--- config.mk ---
export PLATFORM = ihp-sg13g2
export DESIGN_NAME = gerador_imediato_pipeline_flat
export DESIGN_NICKNAME = d
export VERILOG_FILES = /design/src/rtl/gerador_imediato_pipeline_if.sv /design/src/rtl/gerador_imediato_pipeline.sv /design/src/flat_wrapper.sv
export SDC_FILE = /design/constraint.sdc
export NUM_CORES = 1
export LEC_CHECK = 0
export BUFFER_PORTS_ARGS = -buffer_cell sg13g2_buf_2
export CAP_MARGIN = 25
export CORE_MARGIN = 30
export CORE_UTILIZATION = 50
export CTS_CLUSTER_DIAMETER = 50
export DETAILED_ROUTE_END_ITERATION = 16
export GPL_TIMING_DRIVEN = 0
export HOLD_SLACK_MARGIN = 0.06
export PLACE_DENSITY_LB_ADDON = 0.12
export RECOVER_POWER = 50
export REMOVE_ABC_BUFFERS = 1
export SLEW_MARGIN = 10
export SYNTH_ARGS = -nofsm -noshare
export SYNTH_HDL_FRONTEND = slang
export SYNTH_SLANG_ARGS = --single-unit
--- constraint.sdc ---
create_clock -name clock -period 2.15 [get_ports clock]
set_clock_uncertainty 0.15 [all_clocks]
set_input_delay 0.3225 -clock clock [delete_from_list [all_inputs] [get_ports clock]]
set_output_delay 0.3225 -clock clock [all_outputs]
set_load 0.02 [all_outputs]
--- src/rtl/gerador_imediato_pipeline_if.sv ---
// Handshake bundle for the pipelined immediate generator: instruction in,
// decoded immediate/format/illegal flag out, plus flush.
interface gerador_imediato_pipeline_if #(
  parameter int XLEN = 32
);
  logic            in_valid;
  logic            in_ready;
  logic [31:0]     instrucao;
  logic            flush;
  logic            out_valid;
  logic            out_ready;
  logic [XLEN-1:0] imediato;
  logic [2:0]      formato;
  logic            ilegal;

  modport master (
    output in_valid, instrucao, flush, out_ready,
    input  in_ready, out_valid, imediato, formato, ilegal
  );

  modport slave (
    input  in_valid, instrucao, flush, out_ready,
    output in_ready, out_valid, imediato, formato, ilegal
  );
endinterface

--- src/rtl/gerador_imediato_pipeline.sv ---
// Registered RISC-V immediate generator: combinational decode in front of
// STAGES valid/ready slots with back-pressure and synchronous flush.
module gerador_imediato_pipeline #(
  parameter int XLEN     = 32,
  parameter int STAGES   = 1,
  parameter int ENABLE_U = 1
) (
  input  logic                        clock,
  input  logic                        reset,
  gerador_imediato_pipeline_if.slave  bus
);

  typedef struct packed {
    logic signed [XLEN-1:0] imm;
    logic [2:0]             fmt;
    logic                   ileg;
  } payload_t;

  function automatic logic signed [XLEN-1:0] sext32(input logic signed [31:0] v);
    logic [63:0] w;
    w = {{32{v[31]}}, v};
    return w[XLEN-1:0];
  endfunction

  // Every immediate is first assembled as a sign-correct 32-bit value, then widened.
  function automatic payload_t decode(input logic [31:0] i);
    payload_t           p;
    logic signed [31:0] v;
    v      = '0;
    p.fmt  = 3'd7;
    p.ileg = 1'b1;
    case (i[6:0])
      7'b0110011: begin
        p.fmt  = 3'd0;
        p.ileg = 1'b0;
      end
      7'b0000011, 7'b1100111: begin
        v      = {{20{i[31]}}, i[31:20]};
        p.fmt  = 3'd1;
        p.ileg = 1'b0;
      end
      7'b0010011: begin
        p.ileg = 1'b0;
        if (i[13:12] == 2'b01) begin
          v     = (XLEN == 64) ? {26'b0, i[25:20]} : {27'b0, i[24:20]};
          p.fmt = 3'd6;
        end else begin
          v     = {{20{i[31]}}, i[31:20]};
          p.fmt = 3'd1;
        end
      end
      7'b0100011: begin
        v      = {{20{i[31]}}, i[31:25], i[11:7]};
        p.fmt  = 3'd2;
        p.ileg = 1'b0;
      end
      7'b1100011: begin
        v      = {{20{i[31]}}, i[7], i[30:25], i[11:8], 1'b0};
        p.fmt  = 3'd3;
        p.ileg = 1'b0;
      end
      7'b0110111, 7'b0010111: begin
        if (ENABLE_U != 0) begin
          v      = {i[31:12], 12'b0};
          p.fmt  = 3'd4;
          p.ileg = 1'b0;
        end
      end
      7'b1101111: begin
        v      = {{12{i[31]}}, i[19:12], i[20], i[30:21], 1'b0};
        p.fmt  = 3'd5;
        p.ileg = 1'b0;
      end
      default: ;
    endcase
    p.imm = sext32(v);
    return p;
  endfunction

  logic     vld_p0_q, vld_p0_d;
  payload_t dat_p0_q, dat_p0_d;
  logic     ld_p0;
  logic     take_p0;
  logic     vld_last;
  payload_t dat_last;

  // Stage 0: decode and capture
  always_comb begin
    dat_p0_d = decode(bus.instrucao);
    ld_p0    = !vld_p0_q || take_p0;
    vld_p0_d = vld_p0_q;
    if (bus.flush)  vld_p0_d = 1'b0;
    else if (ld_p0) vld_p0_d = bus.in_valid;
  end

  always_ff @(posedge clock or posedge reset) begin
    if (reset) vld_p0_q <= 1'b0;
    else       vld_p0_q <= vld_p0_d;
  end

  always_ff @(posedge clock) begin
    if (ld_p0 && bus.in_valid) dat_p0_q <= dat_p0_d;
  end

  generate
    if (STAGES == 2) begin : g_s2
      logic     vld_p1_q, vld_p1_d;
      payload_t dat_p1_q, dat_p1_d;
      logic     ld_p1;

      // Stage 1: pure re-register of stage 0
      always_comb begin
        ld_p1    = !vld_p1_q || bus.out_ready;
        dat_p1_d = dat_p0_q;
        vld_p1_d = vld_p1_q;
        if (bus.flush)  vld_p1_d = 1'b0;
        else if (ld_p1) vld_p1_d = vld_p0_q;
      end

      always_ff @(posedge clock or posedge reset) begin
        if (reset) vld_p1_q <= 1'b0;
        else       vld_p1_q <= vld_p1_d;
      end

      always_ff @(posedge clock) begin
        if (ld_p1 && vld_p0_q) dat_p1_q <= dat_p1_d;
      end

      assign take_p0  = ld_p1;
      assign vld_last = vld_p1_q;
      assign dat_last = dat_p1_q;
    end else begin : g_s1
      assign take_p0  = bus.out_ready;
      assign vld_last = vld_p0_q;
      assign dat_last = dat_p0_q;
    end
  endgenerate

  // Payload is gated by valid so reset and empty slots read as zero, never stale.
  assign bus.in_ready  = ld_p0;
  assign bus.out_valid = vld_last;
  assign bus.imediato  = vld_last ? dat_last.imm  : '0;
  assign bus.formato   = vld_last ? dat_last.fmt  : 3'd0;
  assign bus.ilegal    = vld_last ? dat_last.ileg : 1'b0;

endmodule

--- src/flat_wrapper.sv ---
// flat-port wrapper written by rule: the top's interface ports become plain ports
module gerador_imediato_pipeline_flat 
#(
  parameter int XLEN     = 32,
  parameter int STAGES   = 1,
  parameter int ENABLE_U = 1
)
  (clock, reset, bus_in_valid, bus_instrucao, bus_flush, bus_out_ready, bus_in_ready, bus_out_valid, bus_imediato, bus_formato, bus_ilegal);
  gerador_imediato_pipeline_if #(.XLEN(XLEN)) bus_i ();
  input  logic clock;
  input  logic reset;
  input wire logic [$bits(bus_i.in_valid)-1:0] bus_in_valid;
  input wire logic [$bits(bus_i.instrucao)-1:0] bus_instrucao;
  input wire logic [$bits(bus_i.flush)-1:0] bus_flush;
  input wire logic [$bits(bus_i.out_ready)-1:0] bus_out_ready;
  output wire logic [$bits(bus_i.in_ready)-1:0] bus_in_ready;
  output wire logic [$bits(bus_i.out_valid)-1:0] bus_out_valid;
  output wire logic [$bits(bus_i.imediato)-1:0] bus_imediato;
  output wire logic [$bits(bus_i.formato)-1:0] bus_formato;
  output wire logic [$bits(bus_i.ilegal)-1:0] bus_ilegal;
  assign bus_i.in_valid = bus_in_valid;
  assign bus_i.instrucao = bus_instrucao;
  assign bus_i.flush = bus_flush;
  assign bus_i.out_ready = bus_out_ready;
  assign bus_in_ready = bus_i.in_ready;
  assign bus_out_valid = bus_i.out_valid;
  assign bus_imediato = bus_i.imediato;
  assign bus_formato = bus_i.formato;
  assign bus_ilegal = bus_i.ilegal;
  gerador_imediato_pipeline #(.XLEN(XLEN), .STAGES(STAGES), .ENABLE_U(ENABLE_U)) u_core (.clock(clock), .reset(reset), .bus(bus_i));
endmodule
==> metrics.txt <==
Rel. slew slack a little over four fifths; Tap Cells 0; max-slew violations 0; Setup Viol. Count Final 0; Seq/Total Area, Yosys a little under half; DR vias/cell between 5 and 6; slowest cell on the critical path dfrbpq_1; WHS Path Cells 3; Lkg Pwr approximately 180 nW; Net Sw Power 0.0002532 W; core area around 7700 sq um; Rows 23; mux contribution to synthesized area 0%; maximum clock path buffer count 2; distinct cell type count after synthesis 24; total grt overflow 0; #FFs+latches synth 37; PD cells between 200 and 300 nW/um^2; n_diodes 0; Combinational Power Share about a tenth; first-pass GRT wire length approximately 15 mm; total track usage between 6 and 7%; Die Y 149.4 microns; final hold vios 0; Reg2Reg Launch Point u_core.bus.out_valid; clk root buf buf_4; Worst Hold Path EP u_core.dat_last[10]; setup bufs post-CTS 0; CTS tree done; max-fanout violation count 0; simple-gate share of the synthesized area 33.82%; full die area between 20000 and 25000 sq um; syn avg cell area between 10 and 15 sq um; Fmax between 500 and 600 MHz; Num CTS Buffers 9; switching share of power 18.15%; # H-tree levels 3; main combinational cell family by area after synthesis simple AND/OR/NAND/NOR gates; r2r setup slk around 220 ps; hold path startpoint bus_instrucao[26]; placed instance area between 4000 and 5000 sq um; initial antenna violation count 0; Post-DRT Antenna Nets 0; Final Cycle Share 89.71%; share of layout cells above drive strength 1 11.79%; Final HPWL DP 8.233 mm; Starting Density 51.77%; Reg clk slew, reported paths around 40 ps; Mapped Cells 290; Synth warnings 1; number of remaining DRC errors 0; Hold Path Class input port to register; cell mode on critical path buf_1; DR iter-0 viols 142; layout overhead on the synthesized area 27.05%; Final GP Congestion between 0.5 and 0.6; crit-path max cell delay around 230 ps; # port buffers 74; outcome finished, final reports clean; IO Count between 70 and 80; Final min period approximately 1900 ps; largest net degree at the start of global routing 9; kind of critical path register to register; Detailed Route WL approximately 10 mm; Layout fillers 456; VDD IR max 0.003334 V; Worst setup EP type register; worst r2r dst u_core.dat_last[7]; largest fanout on the critical path 8; Seq. cell area 1813 sq um; WL/cell ~24 microns; Multi-input gate area roughly 1900 sq um; compound-cell area share of the yosys netlist 13.70%; total number of vias ~2300; Critical Path RT around 2100 ps; post-route cell area about 5100 sq um; Reg2Reg Depth 10; CP arrival 1870 ps; Flop pwr share about 67%; CP Cell Sequence buf_1 > buf_1 > nand2b_1 > nand2_1 > buf_1 > buf_1 > buf_1 > buf_1 > nand2_1 > o21ai_1; crit path from u_core.bus.out_valid; Clock power frac between 20% and 30%; Clk Latency, worst-skew pair 220 ps; CTS sink cnt 37; worst slew pin tran between 400 and 500 ps; Util after Layout around two thirds; Die W approximately 150 microns; Pre-antenna DRT Iters 4; XOR/XNOR Fraction of Synth Area 0%; vias in the first global route 2318; Pint 0.001142 W; CP startpoint kind register; RSZ-0062 raised after global routing no; Nets 460; Max-cap violations 0; synthesized area approximately 4000 sq um
-- worst max-delay path, delay by kind of cell, from the launching register on --
| kind | cells | cell delay (ps) |
|---|---|---|
| and+or+nand+nor | 3 | 390 |
| AOI/OAI and AO/OA | 1 | 40 |
| buffers and inverters | 6 | 1000 |
| DFF | 1 | 230 |
-- state kept, by name, summed over array words and instances (netlist names) --
signal                cells
u_core.dat_last          36
u_core.bus.out_valid      1
-- power by group through the flow --
| stage | Combinational, W | Clock, W | Sequential, W |
|---|---|---|---|
| CTS | 0.000132 | 0.000332 | 0.000941 |
| global placement | 0.000110 | 0 | 0.000958 |
| floorplan | 0.0000570 | 0 | 0.000955 |
| finish | 0.000132 | 0.000323 | 0.000941 |
| detailed placement | 0.000131 | 0 | 0.000952 |
| global route | 0.000145 | 0.000364 | 0.000940 |
-- logic make-up after synthesis --
family	after synthesis
other	1
flip-flops	37
buffers and inverters	39
AND/OR/NAND/NOR	156
AO/OA/AOI/OAI	57
-- routing by layer --
metal | track usage (%) | wire length (microns) | share of wire (%) | up-vias
Metal1 | - | - | - | 1227
Metal2 | 15.54 | 5165 | 51 | 997
Metal3 | 9.739 | 4599 | 46 | 55
Metal4 | 0 | 285 | 2.8 | 0
Metal5 | 0 | 0 | 0 | -
-- synth_stat cells (all sizes together) --
cell / instances / area [sq um]
a21oi: 7 / 63.50
a221oi: 2 / 29.03
a22oi: 11 / 119.3
and2: 43 / 390.1
and3: 1 / 12.70
buf: 19 / 159.7
dfrbpq: 37 / 1813
dlygate4sd2: 1 / 14.52
inv: 19 / 103.4
nand2: 46 / 337.5
nand2b: 6 / 54.43
nand3: 25 / 226.8
nand4: 2 / 21.77
nor2: 8 / 58.06
nor2b: 1 / 12.70
nor3: 20 / 181.4
nor4: 3 / 43.55
o21ai: 37 / 335.7
or3: 1 / 12.70
tiehi: 1 / 7.258
-- final cells by class --
class | count | share of cell area, %
Clock buffer | 9 | 2.572
Tie cell | 36 | 5.145
Inverter | 19 | 2.036
Clock inverter | 3 | 0.3215
Timing Repair Buffer | 107 | 16.83
Multi-Input combinational cell | 213 | 37.41
Sequential cell | 37 | 35.69
-- cell usage in the layout, fill, tap and decap left out, drive strengths merged, types with 7 or more instances in the layout --
master	count
inv	22
nor2	8
nand3	25
buf	115
tiehi	36
and2	43
nor3	20
o21ai	37
dfrbpq	37
nand2	46
a22oi	11
a21oi	7
-- per-stage QoR --
step	hold WS [ps]	setup slack (ps)	setup TNS (ps)	total power [W]	cells
6_report	126.7	221.3	0	0.001395	424
3_5_place_dp	124.9	210.2	0	0.001083	411
5_1_grt	109.3	46.21	0	0.001449	424
4_1_cts	117.0	189.3	0	0.001406	424
2_1_floorplan	110.8	378.5	0	0.001012	305
3_3_place_gp	120.4	-258.4	-4995	0.001068	379
-- worst max-delay path by stage --
stage                          end  slack [ps]
2_1_floorplan   u_core.dat_last[5]         380
3_3_place_gp   u_core.dat_last[26]        -260
3_5_place_dp   u_core.dat_last[20]         210
4_1_cts        u_core.dat_last[20]         190
5_1_grt        u_core.dat_last[19]          50
6_report        u_core.dat_last[7]         220
-- what timing repair did --
action | CTS | global route
hold buffers | 1 | 0
gates resized for setup | 0 | 0
endpoints found under the hold margin | 1 | 0
Note: power is estimated with default switching activity, not from simulation.
